**src/rtl/qam_demapper_pkg.sv**
```systemverilog
// Shared definitions for the QAM hard-decision demapper read-out path.
package qam_demapper_pkg;

    localparam int DATA_W_DEF = 4;

    typedef enum logic [1:0] {
        IDLE    = 2'd0,
        GRANT   = 2'd1,
        DRAIN   = 2'd2,
        RELEASE = 2'd3
    } arb_state_t;

endpackage

```
**src/rtl/qam_readout_arbiter_rr.sv**
```systemverilog
// Combinational round-robin pick: first requester at index >= rr_ptr, wrapping.
module rr_arbiter #(
    parameter int NUM_HOSTS = 4
) (
    input  logic [NUM_HOSTS-1:0]         req,
    input  logic [$clog2(NUM_HOSTS)-1:0] rr_ptr,
    output logic [NUM_HOSTS-1:0]         grant,
    output logic [$clog2(NUM_HOSTS)-1:0] grant_idx,
    output logic                         any
);

    localparam int PTR_W = $clog2(NUM_HOSTS);

    // One extra bit so rr_ptr + offset cannot overflow before the wrap.
    logic [PTR_W:0] cand;

    always_comb begin
        grant     = '0;
        grant_idx = '0;
        any       = 1'b0;
        cand      = '0;
        for (int i = 0; i < NUM_HOSTS; i++) begin
            cand = {1'b0, rr_ptr} + (PTR_W+1)'(i);
            if (cand >= (PTR_W+1)'(NUM_HOSTS)) begin
                cand = cand - (PTR_W+1)'(NUM_HOSTS);
            end
            if (!any && req[cand[PTR_W-1:0]]) begin
                any                     = 1'b1;
                grant_idx               = cand[PTR_W-1:0];
                grant[cand[PTR_W-1:0]]  = 1'b1;
            end
        end
    end

endmodule

```
**src/rtl/qam_readout_arbiter.sv**
```systemverilog
// Round-robin arbiter sharing the demapper FIFO read-out between host requesters.
//
// state   | meaning
// IDLE    | no grant; waiting for data (available or pending) and a requester
// GRANT   | grant registered; pulse dm_read unless the controller is already in read-out
// DRAIN   | pop FIFO words to the granted host until empty, burst limit or request drop
// RELEASE | host_done to the granted host; advance rr_ptr, record pending, drop grant
module qam_readout_arbiter
    import qam_demapper_pkg::*;
#(
    parameter int NUM_HOSTS = 4,
    parameter int DATA_W    = DATA_W_DEF,
    parameter int BURST_MAX = 16
) (
    input  logic                 dclk,
    input  logic                 reset,
    input  logic [NUM_HOSTS-1:0] host_req,
    output logic [NUM_HOSTS-1:0] host_grant,
    output logic                 host_valid,
    output logic [DATA_W-1:0]    host_data,
    output logic [NUM_HOSTS-1:0] host_done,
    input  logic                 dm_enable,
    input  logic                 dm_available,
    output logic                 dm_read,
    input  logic                 fifo_rdempty,
    input  logic [DATA_W-1:0]    fifo_rdata,
    output logic                 fifo_rinc,
    output logic                 abort
);

    localparam int PTR_W = $clog2(NUM_HOSTS);
    localparam int CNT_W = $clog2(BURST_MAX + 1);
    localparam logic [CNT_W-1:0] LAST_CNT  = CNT_W'(BURST_MAX - 1);
    localparam logic [PTR_W-1:0] LAST_HOST = PTR_W'(NUM_HOSTS - 1);

    arb_state_t           state;
    logic [PTR_W-1:0]     rr_ptr;
    logic [PTR_W-1:0]     grant_idx;
    logic                 pending;
    logic [CNT_W-1:0]     burst_cnt;

    logic [NUM_HOSTS-1:0] pick_onehot;
    logic [PTR_W-1:0]     pick_idx;
    logic                 pick_any;
    logic                 granted_req;
    logic                 pop;
    logic                 drain_end;
    logic [PTR_W-1:0]     ptr_after;

    rr_arbiter #(
        .NUM_HOSTS (NUM_HOSTS)
    ) u_rr_arbiter (
        .req       (host_req),
        .rr_ptr    (rr_ptr),
        .grant     (pick_onehot),
        .grant_idx (pick_idx),
        .any       (pick_any)
    );

    assign granted_req = host_req[grant_idx];

    // The pop strobe must follow fifo_rdempty in the same cycle, so it is
    // decoded from the state rather than registered; reset and a falling
    // dm_enable block it immediately so nothing is lost from the FIFO.
    assign pop       = (state == DRAIN) & dm_enable & ~reset & ~fifo_rdempty & granted_req;
    assign fifo_rinc = pop;

    assign drain_end = fifo_rdempty | ~granted_req | (pop & (burst_cnt == LAST_CNT));
    assign ptr_after = (grant_idx == LAST_HOST) ? '0 : grant_idx + PTR_W'(1);

    always_ff @(posedge dclk) begin
        if (reset) begin
            state      <= IDLE;
            rr_ptr     <= '0;
            grant_idx  <= '0;
            pending    <= 1'b0;
            burst_cnt  <= '0;
            host_grant <= '0;
            host_valid <= 1'b0;
            host_data  <= '0;
            host_done  <= '0;
            dm_read    <= 1'b0;
            abort      <= 1'b0;
        end else begin
            host_valid <= 1'b0;
            host_done  <= '0;
            dm_read    <= 1'b0;
            abort      <= 1'b0;
            if (!dm_enable) begin
                // rr_ptr is kept (and advanced on abort) so the aborted host loses its turn.
                state      <= IDLE;
                pending    <= 1'b0;
                burst_cnt  <= '0;
                host_grant <= '0;
                if (state != IDLE) begin
                    abort  <= 1'b1;
                    rr_ptr <= ptr_after;
                end
            end else begin
                case (state)
                    IDLE: begin
                        if ((dm_available | pending) & pick_any) begin
                            host_grant <= pick_onehot;
                            grant_idx  <= pick_idx;
                            dm_read    <= ~pending;
                            state      <= GRANT;
                        end
                    end
                    GRANT: begin
                        state <= DRAIN;
                    end
                    DRAIN: begin
                        if (pop) begin
                            host_data  <= fifo_rdata;
                            host_valid <= 1'b1;
                            burst_cnt  <= burst_cnt + CNT_W'(1);
                        end
                        if (drain_end) begin
                            host_done <= host_grant;
                            state     <= RELEASE;
                        end
                    end
                    RELEASE: begin
                        host_grant <= '0;
                        burst_cnt  <= '0;
                        rr_ptr     <= ptr_after;
                        pending    <= ~fifo_rdempty;
                        state      <= IDLE;
                    end
                    default: begin
                        state <= IDLE;
                    end
                endcase
            end
        end
    end

endmodule

```
**config.mk**
```make
export PLATFORM = asap7
export DESIGN_NAME = qam_readout_arbiter
export DESIGN_NICKNAME = d
export VERILOG_FILES = /design/src/rtl/qam_demapper_pkg.sv /design/src/rtl/qam_readout_arbiter_rr.sv /design/src/rtl/qam_readout_arbiter.sv
export SDC_FILE = /design/constraint.sdc
export NUM_CORES = 1
export LEC_CHECK = 0
export ABC_CLOCK_PERIOD_IN_PS = 340
export BUFFER_PORTS_ARGS = -buffer_cell BUFx2_ASAP7_75t_R
export CORE_MARGIN = 1
export CORE_UTILIZATION = 45
export CORNER = TC
export DETAILED_ROUTE_END_ITERATION = 10
export PLACE_DENSITY = 0.67
export SYNTH_ARGS = -nofsm -noshare
export SYNTH_HDL_FRONTEND = slang
export SYNTH_SLANG_ARGS = --single-unit
```
**constraint.sdc**
```tcl
# times in ps, capacitances in fF
create_clock -name dclk -period 340 [get_ports dclk]
set_clock_uncertainty 5 [all_clocks]
set_input_delay 68 -clock dclk [delete_from_list [all_inputs] [get_ports dclk]]
set_output_delay 68 -clock dclk [all_outputs]
set_load 0.5 [all_outputs]
```
# Word-level counts from Yosys, hierarchy flattened
# Index checks and enable logic that the tools add are counted.
[totals]
ram_bits = 0
memories = 0
register_bits = 27
out_inout_bits = 16
wordCells = 136
latch_bits = 0
inputBits = 13
rom_bits = 0
[op_classes]
n_reduce_logical = 26
div_mod_pow = 0
shifts = 0
bitwise_logic = 21
n_mux = 47
mul = 0
n_eq_ne = 9
order_cmp = 13
add_sub_neg = 9
[op_table]
columns = ["operator", "count"]
rows = [
  ["2-bit 2-to-1 mux", 14],
  ["4-bit 2-to-1 mux", 5],
  ["2-bit by 3-bit < comparator with 1-bit output (second input constant)", 5],
  ["1-bit 2-to-1 mux", 15],
  ["4-bit bitwise OR", 3],
  ["1-bit binary-select mux with 2-bit select", 5],
  ["5-bit case mux with 2 select lines", 1],
  ["3-bit >= comparator (second input constant)", 3],
  ["1-bit inverter", 9],
  ["1-bit demux with 2-bit select", 4],
  ["2-bit by 1-bit >= comparator with 1-bit output (second input constant)", 4],
  ["2-bit case mux with 4 select lines", 1],
  ["4-bit case mux with 2 select lines", 1],
  ["2-bit AND reduction", 4],
  ["2-bit nonzero test", 4],
  ["4-bit OR reduction", 2],
  ["2-bit by 1-bit subtractor with 2-bit output (second input constant)", 4],
  ["1-bit logical AND", 7],
  ["2-bit by 2-bit adder with 3-bit output (second input constant)", 2],
  ["1-bit AND", 6],
  ["2-bit equality test (second input constant)", 3],
  ["2-bit inequality test (second input constant)", 3],
  ["3-bit AND reduction", 2],
  ["5-bit by 1-bit adder with 5-bit output (second input constant)", 1],
  ["12 further kinds", 17],
]

# Depth between registers and ports, before layout
# Gate-level depths: netlist of the first run.
[depth]
word_depth = 17
depth_mapped = 7

# Hierarchy
# Synthesis of the first run repeated with hierarchy kept, for this count alone.
[hier_totals]
cells_unflattened = 164
area_unflattened_um2 = 20.193
[modules_own_cells]
columns = ["module", "cells_per_inst", "area_per_inst_um2", "n_inst"]
rows = [
  ["qam_readout_arbiter", 135, 16.957, 1],
  ["rr_arbiter", 29, 3.237, 1],
]

# Worst setup path before layout of the first run
# Ideal clock, no wire load.
[synth_timing]
path_type = "input -> output"
start = "in reset"
end = "out fifo_rinc"
required_time_ps = 267.0
cell_stages = 5
arrival_time_ps = 202.4
n_path_buf = 0
setup_slack_ps = 64.6
path_cell_list = "INVx1 AND2x2 AND3x1 NAND2x1 INVx1"
[synth_between]
elab_chain_len = 4
[synth_lines]
columns = ["element", "line", "source"]
rows = [
  ["from (decl)", "qam_readout_arbiter.sv:16", "input logic reset,"],
  ["1-bit inverter", "qam_readout_arbiter.sv:65", "assign pop = (state == DRAIN) & dm_enable & ~reset & ~fifo_rdempty & granted_req;"],
  ["1-bit AND (3 in a row)", "qam_readout_arbiter.sv:65", ""],
  ["to (decl)", "qam_readout_arbiter.sv:27", "output logic fifo_rinc,"],
]
# Every way passes these cells.

# Final worst setup path of the first run
[layout_timing]
start = "reg grant_idx[1]"
end = "out fifo_rinc"
[layout_between]
elab_chain_len = 3
[layout_lines]
columns = ["element", "line", "source"]
rows = [
  ["from (decl)", "qam_readout_arbiter.sv:38", "logic [PTR_W-1:0] grant_idx;"],
  ["from (signal assigned)", "qam_readout_arbiter.sv:104", "grant_idx <= pick_idx;"],
  ["1-bit binary-select mux with 2-bit select", "qam_readout_arbiter.sv:60", "assign granted_req = host_req[grant_idx];"],
  ["1-bit 2-to-1 mux (not written as such)", "qam_readout_arbiter.sv:60", ""],
  ["1-bit AND", "qam_readout_arbiter.sv:65", ""],
]
# Every way passes these cells. The select of a mux whose other input is x is not followed.

==> reports/metrics.cfg, run 1 <==
[sta]
relSlewSlack_pct = 71.63
final.setup.tns_ps = 0
final.period_utilization_pct = 96.63
fin_crit_ps = 328.6
finalSetupViolCount = 0
tightest_slew_ps = 90.80
hold_viol_final = 0
final_max_slew_viol_count = 0
fmax_mhz = 3044
rsz0062_at_grt = no

[setup_path]
critical_path_class = reg -> out
required_ps = 267
crit_family = flip-flops
startpoint_type = register
end_kind = primary output
critical_path_arrival_ps = 256
crit_path_max_incr_delay_ps = 69
critPathBufInv = 2
worstPathMaxFanout = 5
crit_chain = AND2x2 -> AO21x1 -> AO22x2 -> NAND2x2 -> INVx1 -> BUFx2
cpMaxStageDelayCell = DFFHQNx1

[cells_and_area]
nNetsFinal = 212
instances_no_fill = 246
syn_to_final_growth_pct = 17.24
antennaDiodeCount = 0
drive_gt1_share_pct = 37.88
final.fill_count = 248

[detailed_routing]
vias = 1477
drt-initial-drc-count = 22
drcViolationCount = 0
post_drt_wl_per_cell_um = 1.439
avgViaCountPerCell = 6.004
drt_wl_total_um = 354
ant_nets = 0
top_layer_used = M5
m3_length_um = 163
wl_m2_um = 144
dr_wl_m4_um = 25
drt-pass1-iter-count = 2

[cts]
clkSinkCount = 27
cts-root-buf = BUFx2
clk_transition_reported_paths_ps = 45
cts_buffer_depth = 2
htree_num_levels = 1
cts_tree = built
insertion_delay_ps = 52
cts_buffers = 3
holdBufCountCts = 0

[yosys]
synth-simple-area-share_pct = 20.53
synth_nets = 181
yosysTopAreaCellShare_pct = 38.63
yosysSeqAreaShare_pct = 38.63
syn_avg_cell_area_sq_um = 0.1213
synthAdderAreaFrac_pct = 0.6438
netlist_instances = 168
ys_warn_count = 1
synth_seq_cells = 27
yosysTopAreaCell = DFFHQNx1
synth_xor_area_share_pct = 1.574
synth_comb_area_leader = compound AO/OA/AOI/OAI gates
synth_cell_types = 27
synth_area_leaders = DFFHQNx1 39%, INVx1 7.1%, AO21x1 6.4%, OA211x2 6.3%, NOR2x1 5.6%
synth_area_sq_um = 20.38
synth_compound_area_share_pct = 27.54

[floorplan]
die_x_um = 8.730
core_sq_um = 43.39
initial_core_util_pct = 46.98
die_area_sq_um = 76.21
rows = 24
die_h_um = 8.730
ios = 29

[place]
placed_cells = 239
gp_congestion = 0.4856
dp.final_hpwl_um = 283.7
io_buffers = 28

[power]
p_leak_nw = 21.14
powerDensity_nw_per_um2 = 6899
vdd_drop_max_mv = 1.494

[job]
drv_cap = 0

[grt]
grt_pass1_vias = 1396
overflow = 0
grt_pass1_wl_um = 579
grt_max_degree = 15
grt_usage_pct = 5.793

[hold_path]
hp-class = in -> reg

[outcome]
outcome = finished, final reports clean

-- through the flow --
step	setup WS, ps	hold slack, ps	utilization [%]	cell area, sq um	total power [W]
finish	11.44	20.41	55.07	23.90	0.0001649
global route	3.441	18.58	55.07	23.90	0.0001688
CTS	0.001943	19.89	54.50	23.65	0.0001645
detailed placement	29.27	49.27	53.63	23.27	0.0001283
global placement	32.94	48.26	53.63	23.27	0.0001278
floorplan	64.60	46.12	-	20.38	0.0001235
-- power by group --
group / internal [W] / switching, W / total, W
combinational: 0.0000138 / 0.0000132 / 0.0000270
sequential: 0.0000954 / 0.00000263 / 0.0000980
clock: 0.0000121 / 0.0000278 / 0.0000399
total: 0.000121 / 0.0000436 / 0.000165
-- path summary, 6_finish.rpt --
| kind | start | endpoint | slack [ps] | depth (start not counted) |
|---|---|---|---|---|
| worst min register to register | pending | dm_read | 45 | 1 |
| worst max-delay path | grant_idx[1] | fifo_rinc | 11 | 6 |
| worst max register to register | grant_idx[1] | host_done[2] | 74 | 6 |
| worst min-delay path | reset | state[0] | 20 | 2 |
-- cell families (layout without fill, tap and decap cells) --
| group | count (synthesis) | in the layout |
|---|---|---|
| compound gates | 51 | 51 |
| flops | 27 | 27 |
| buf+inv | 41 | 71 |
| xor+xnor | 2 | 2 |
| simple gates | 46 | 46 |
| fa+ha+maj | 1 | 1 |
-- flip-flops by register name (all words and copies together) (netlist names) --
register and count:
grant_idx 2, state 2, burst_cnt 5, abort 1
dm_read 1, pending 1, host_done 4, host_valid 1
rr_ptr 2, host_grant 4, host_data 4
-- cells in the mapped netlist (all sizes together) --
| master | instances |
|---|---|
| XOR2 | 2 |
| NOR2 | 13 |
| OR2 | 1 |
| AO22 | 2 |
| OA21 | 7 |
| AND2 | 8 |
| AO21 | 17 |
| AND4 | 2 |
| OR4 | 5 |
| OA22 | 2 |
| OR3 | 6 |
| BUF | 8 |
| OAI21 | 5 |
| INV | 33 |
| OA211 | 11 |
| MAJ | 1 |
| DFFHQN | 27 |
| NAND2 | 6 |
| AOI22 | 1 |
| AO31 | 1 |
| AOI21 | 3 |
| AO32 | 2 |
| AND3 | 5 |
-- metal layers --
metal,GRT usage [%],vias to the layer above
M7,0,-
M6,0,0
M5,2.862,0
M4,1.823,22
M3,11.24,82
M2,12.34,753
M1,-,620
-- placed cells by master (no fill, tap or decap), types with 2 or more instances in the layout --
cell / n
AO21x2: 2
AND2x2: 7
AO32x1: 2
AND3x1: 5
BUFx2: 32
OA22x2: 2
OA211x2: 11
XOR2x2: 2
NAND2x1: 5
AND4x1: 2
BUFx3: 6
DFFHQNx1: 27
INVx1: 33
OA21x2: 7
AO21x1: 15
OR3x1: 6
OAI21x1: 5
OR4x1: 5
AOI21x1: 3
NOR2x1: 13
-- cell type report --
class | count | area, sq um | share of cell area (%)
Multi-Input combinational cell | 100 | 10.32 | 43.20
Sequential cell | 27 | 7.873 | 32.95
Timing Repair Buffer | 34 | 2.566 | 10.74
Inverter | 33 | 1.443 | 6.040
Tap cell | 48 | 1.400 | 5.857
Clock buffer | 4 | 0.2916 | 1.220
-- what timing repair did --
action,4_1_cts,5_1_grt
pin swaps,0,1
resized for setup,0,2
setup endpoints to repair,1,1
setup buffers,1,2
Power figures use the tool's default switching activity.
==> inputs of run 2 (changes only) <==
--- a/config.mk
+++ b/config.mk
@@ -14,4 +14,6 @@
 export PLACE_DENSITY = 0.67
 export SYNTH_ARGS = -nofsm -noshare
 export SYNTH_HDL_FRONTEND = slang
+export SYNTH_HIERARCHICAL = 1
+export SYNTH_MINIMUM_KEEP_SIZE = 0
 export SYNTH_SLANG_ARGS = --single-unit
==> run 2 against run 1 <==
Net effect: maximum frequency increased by 2.7%; final cell count decreased by 2.4%; non-clock buffer count decreased by 3; clock power decreased by 2%; register-to-register slack improved by 11 ps.
==> reports/metrics.cfg, run 2 <==
[outcome]
outcome = finished, final reports clean

[place]
io_buffers = 28  ; unchanged
dpl_worst_slack_ps = 45.50  ; +16.23 ps
gp_congestion = 0.4812  ; -0.91%
placed_cells = 236  ; -1.3%
dp.final_hpwl_um = 281.2  ; -0.88%

[cts]
post_cts_resized = 0  ; unchanged
cts_buffer_depth = 2  ; unchanged
insertion_delay_ps = 51  ; about the same
holdBufCountCts = 0  ; unchanged
clk_transition_reported_paths_ps = 44  ; about the same
htree_num_levels = 1  ; unchanged
cts-root-buf = BUFx2
cts_setup_buffers = 0  ; -1
cts_buffers = 3  ; unchanged
cts_tree = built
clkSinkCount = 27  ; unchanged

[cells_and_area]
antennaDiodeCount = 0  ; unchanged
final_cell_mix = 32 x INVx1, 32 x BUFx2, 27 x DFFHQNx1, 19 x AO21x1, 15 x OA211x2
nNetsFinal = 206  ; -2.8%
syn_to_final_growth_pct = 15.45
drive_gt1_share_pct = 36.98  ; -0.90 points
largest_reg_flops = 5  ; unchanged
multiInputGateArea_sq_um = 9.725  ; -5.8%
instances_no_fill = 240  ; -2.4%
final.fill_count = 237  ; -4.4%
regMostFlops = burst_cnt
area.sequential_sq_um = 7.873  ; unchanged

[grt]
grt_pass1_vias = 1429  ; +2.4%
overflow = 0  ; unchanged
grt_pass1_wl_um = 591  ; +2.1%
grt_usage_pct = 5.904  ; +0.11 points
grt_max_degree = 15  ; unchanged

[yosys]
synthArstFlopShare_pct = 0  ; unchanged
yosysTopAreaCellShare_pct = 38.99  ; +0.36 points
yosysTopAreaCell = DFFHQNx1
netlist_instances = 164  ; -2.4%
yosysSeqAreaShare_pct = 38.99  ; +0.36 points
synth_area_sq_um = 20.19  ; -0.93%
synth_area_leaders = DFFHQNx1 39%, OA211x2 8.7%, AO21x1 8.2%, INVx1 6.9%, NOR2x1 4.3%
synth_nets = 177  ; -2.2%
synth_cell_types = 30  ; +11%
yosysMostFrequentCell = INVx1
synth_commonest_cells = 32 x INVx1, 27 x DFFHQNx1, 19 x AO21x1
syn_avg_cell_area_sq_um = 0.1231  ; +1.5%
synth_seq_cells = 27  ; unchanged
ys_warn_count = 33  ; +32
synthFlopType = DFFHQNx1

[sta]
final.period_utilization_pct = 94.09  ; -2.5 points
rsz0062_at_grt = no
hold_viol_final = 0  ; unchanged
relSlewSlack_pct = 64.20  ; -7.4 points
worst_slack_ps = 20.09  ; +8.647 ps
fin_crit_ps = 319.9  ; -8.647 ps
final.setup.tns_ps = 0  ; unchanged
finalSetupViolCount = 0  ; unchanged
tightest_slew_ps = 114.6  ; +23.77 ps
finalHoldWorstSlack_ps = 21.47  ; +1.060 ps
fmax_mhz = 3126  ; +2.7%
final_max_slew_viol_count = 0  ; unchanged

[setup_path]
worstPathMaxFanout = 7  ; +2
critical_path_arrival_ps = 247  ; -9 ps
crit_chain = INVx2 -> AND4x2 -> NAND2x1 -> INVx1 -> BUFx2
end_kind = primary output
cpMaxStageDelayCell = DFFHQNx1
startpoint_type = register
crit_path_max_incr_delay_ps = 84  ; +16 ps
required_ps = 267  ; about the same
critical_path_class = reg -> out

[power]
powerDensity_nw_per_um2 = 6999  ; +1.4%
vdd_drop_max_mv = 1.844  ; +23%
p_leak_nw = 20.73  ; -1.9%

[detailed_routing]
vias = 1492  ; +1.0%
avgViaCountPerCell = 6.217  ; +3.5%
drcViolationCount = 0  ; unchanged
ant_nets = 0  ; unchanged
post_drt_wl_per_cell_um = 1.483  ; +3.1%
drt_wl_total_um = 356  ; +0.56%
drt-initial-drc-count = 26  ; +18%
drt-pass1-iter-count = 4  ; +2

[floorplan]
die_x_um = 8.698  ; -0.37%
rows = 24  ; unchanged
die_area_sq_um = 75.66  ; -0.73%
ios = 29  ; unchanged
initial_core_util_pct = 46.92  ; -0.059 points
die_h_um = 8.698  ; -0.37%
core_sq_um = 43.04  ; -0.81%

[hold_path]
hp-class = in -> reg

[job]
drv_cap = 0  ; unchanged

-- run 2: through the flow --
step / total power (W) / instance area (sq um) / util (%)
after floorplan: 0.0001236 / 20.19 / -
after global placement: 0.0001277 / 23.02 / 53.49
after detailed placement: 0.0001283 / 23.02 / 53.49
final: 0.0001632 / 23.31 / 54.17
after global routing: 0.0001669 / 23.31 / 54.17
after CTS: 0.0001635 / 23.31 / 54.17
-- run 2: metal layers --
layer | share of wire, % | up-vias | track usage, % | wire length (um)
M5 | 4.8 | 0 | 2.149 | 17
M3 | 48 | 68 | 11.69 | 172
M6 | 0 | 0 | 0 | 0
M7 | 0 | - | 0 | 0
M4 | 7.6 | 20 | 1.783 | 27
M2 | 39 | 797 | 13.04 | 139
M1 | - | 607 | - | -
-- run 2: layout make-up --
type,count,share of cell area [%]
repair buffers,31,9.881
flip-flops and latches,27,33.77
well taps,48,6.004
inverters,36,7.380
clock buffers,4,1.251
multi-input cells,94,41.71
-- run 2: worst paths after layout --
| check | slack [ps] | cells after the start | to | from |
|---|---|---|---|---|
| setup / recovery | 20 | 5 | fifo_rinc | state[1] |
| hold / removal | 21 | 2 | state[0] | reset |
| setup reg to reg | 86 | 6 | host_done[3] | grant_idx[1] |
| hold reg to reg | 49 | 1 | host_done[1] | host_grant[1] |
-- run 2: logic make-up (layout without fill, tap and decap cells) --
group,after synthesis,in the layout,synth area share (%)
AO/OA/AOI/OAI,56,56,30.69
buffers and inverters,43,71,12.85
AND/OR/NAND/NOR,36,36,16.03
flip-flops,27,27,38.99
adder cells (fa/ha/maj),1,1,0.6498
XOR/XNOR,1,1,0.7942
-- run 2: power breakdown --
| group | internal [W] | switching, W |
|---|---|---|
| logic | 0.0000127 | 0.0000140 |
| registers | 0.0000955 | 0.00000175 |
| clock network | 0.0000121 | 0.0000272 |
| total | 0.000120 | 0.0000429 |
-- run 2: critical path: cells and delay by family, from the launching register on --
kind | cells | cell delay [ps]
flip-flops | 1 | 84
AND/OR/NAND/NOR | 2 | 64
buffers and inverters | 3 | 47
==> inputs of run 3 (changes only) <==
--- a/config.mk
+++ b/config.mk
@@ -10,6 +10,7 @@
 export CORE_MARGIN = 1
 export CORE_UTILIZATION = 45
 export CORNER = TC
+export CTS_BUF_LIST = BUFx4_ASAP7_75t_R BUFx8_ASAP7_75t_R BUFx16f_ASAP7_75t_R
 export DETAILED_ROUTE_END_ITERATION = 10
 export PLACE_DENSITY = 0.67
 export SYNTH_ARGS = -nofsm -noshare
==> run 3 against run 2 <==
Net effect: sequential share of layout area shrank 0.17 points; combinational power hardly changed; clock power up 23%; design area up 0.50%; final cell count did not move; total power rose by 5.7%; sequential power about the same; sequential cell count unchanged; largest power group unchanged.
==> reports/metrics.cfg, run 3 (synthesized netlist as in run 2, its figures left out) <==
[cells_and_area]
nNetsFinal = 206  ; unchanged
final.fill_count = 236  ; -0.42%
regMostFlops = burst_cnt
finalInstanceArea_sq_um = 23.43  ; +0.50%
antennaDiodeCount = 0  ; unchanged
syn_to_final_growth_pct = 16.03
fin_util_pct = 54.44  ; +0.27 points
largest_reg_flops = 5  ; unchanged
layout_commonest_cell = INVx1
drive_gt1_share_pct = 36.98  ; unchanged
final_cell_mix = 32 x INVx1, 28 x BUFx2, 27 x DFFHQNx1, 19 x AO21x1, 15 x OA211x2
multiInputGateArea_sq_um = 9.725  ; unchanged
area.sequential_sq_um = 7.873  ; unchanged

[setup_path]
r2r-end = host_done[1]
end_kind = primary output
worstPathMaxFanout = 7  ; unchanged
required_ps = 267  ; about the same
crit-reg2reg-launch = grant_idx[1]
crit_start = state[1]
ff2ff_path_depth = 6  ; unchanged
critical_path_class = reg -> out
critical_path_arrival_ps = 246  ; about the same
r2r_slack_ps = 90  ; +4 ps
startpoint_type = register

[sta]
tightest_slew_ps = 116.5  ; +1.891 ps
finalHoldWorstSlack_ps = 22.83  ; +1.351 ps
hold_viol_final = 0  ; unchanged
rsz0062_at_grt = no
final_max_slew_viol_count = 0  ; unchanged
fin_crit_ps = 319.1  ; -0.8090 ps
final.setup.tns_ps = 0  ; unchanged
final.period_utilization_pct = 93.85  ; -0.24 points
fmax_mhz = 3134  ; +0.25%
relSlewSlack_pct = 63.61  ; -0.59 points
finalSetupViolCount = 0  ; unchanged

[power]
vdd_drop_max_mv = 2.005  ; +8.7%
powerDensity_nw_per_um2 = 7359  ; +5.2%
p_leak_nw = 20.94  ; +0.99%
power_w = 0.0001724  ; +5.7%

[outcome]
outcome = finished, final reports clean

[floorplan]
ios = 29  ; unchanged
die_area_sq_um = 75.66  ; unchanged
initial_core_util_pct = 46.92  ; unchanged
die_x_um = 8.698  ; unchanged
core_sq_um = 43.04  ; unchanged
rows = 24  ; unchanged
die_h_um = 8.698  ; unchanged

[cts]
holdBufCountCts = 0  ; unchanged
cts-root-buf = BUFx4
cts_buffer_depth = 2  ; unchanged
insertion_delay_ps = 54  ; +3 ps
clkSinkCount = 27  ; unchanged
post_cts_resized = 0  ; unchanged
htree_num_levels = 1  ; unchanged
cts_buffers = 3  ; unchanged
cts_tree = built
clk_transition_reported_paths_ps = 28  ; -17 ps
cts_setup_buffers = 0  ; unchanged

[detailed_routing]
drt-initial-drc-count = 28  ; +7.7%
avgViaCountPerCell = 6.246  ; +0.47%
ant_nets = 0  ; unchanged
dr_wl_m4_um = 29  ; +7.4%
drt_wl_total_um = 355  ; -0.28%
post_drt_wl_per_cell_um = 1.479  ; -0.28%
m3_length_um = 174  ; +1.2%
drcViolationCount = 0  ; unchanged
wl_m2_um = 134  ; -3.6%
vias = 1499  ; +0.47%
drt-pass1-iter-count = 3  ; -1

[place]
dp.final_hpwl_um = 281.2  ; unchanged
io_buffers = 28  ; unchanged
post_dp_cell_area_sq_um = 23.02  ; unchanged
gp_congestion = 0.4812  ; unchanged

[grt]
grt_pass1_vias = 1422  ; -0.49%
grt_pass1_wl_um = 591  ; unchanged
grt_max_degree = 15  ; unchanged
grt_usage_pct = 5.857  ; -0.048 points
overflow = 0  ; unchanged

[hold_path]
whs_path_depth = 2  ; unchanged
hp-class = in -> reg
min_to = state[0]
min_from = reset

[job]
drv_cap = 0  ; unchanged

## run 3: cell types whose count changed in the layout (fill, tap and decap cells not counted)
| cell | change |
|---|---|
| BUFx2 | -4 |
| BUFx4 | +4 |
## run 3: power by group
part / internal (W) / switching (W)
clock: 0.0000213 / 0.0000269
combinational: 0.0000127 / 0.0000140
sequential: 0.0000958 / 0.00000175
## run 3: metrics by stage
stage                     worst slack [ps]  std cells
final                                20.90        240
after global routing                 12.04        240
after CTS                            20.61        240
after global placement               46.21        236
after detailed placement             45.50        236
after floorplan                      89.33        164
## run 3: layout make-up
cell class,instances,area share [%]
multi-input combinational,94,41.51
sequential,27,33.60
timing repair buffer,31,9.832
inverter,36,7.343
tap,48,5.974
clock buffer,4,1.742
## run 3: worst max path at each step
| stage | endpoint | slack (ps) | depth (start not counted) |
|---|---|---|---|
| after floorplan | fifo_rinc | 89 | 5 |
| after global placement | fifo_rinc | 46 | 7 |
| after detailed placement | host_done[3] | 45 | 7 |
| after CTS | fifo_rinc | 21 | 5 |
| after global routing | fifo_rinc | 12 | 5 |
| final | fifo_rinc | 21 | 5 |
## run 3: worst max-delay path, stage by stage, from the launching register on
cell and delay, ps:
DFFHQNx1 80, INVx2 20, AND4x2 49, NAND2x1 15
INVx1 10, BUFx2 18
## run 3: metal layers
metal	up-vias	part of all wire [%]	global-route usage, %
M1	607	-	-
M3	82	49	11.73
M7	-	0	0
M2	792	38	13.04
M4	18	8.2	1.783
M5	0	4.5	1.810
M6	0	0	0
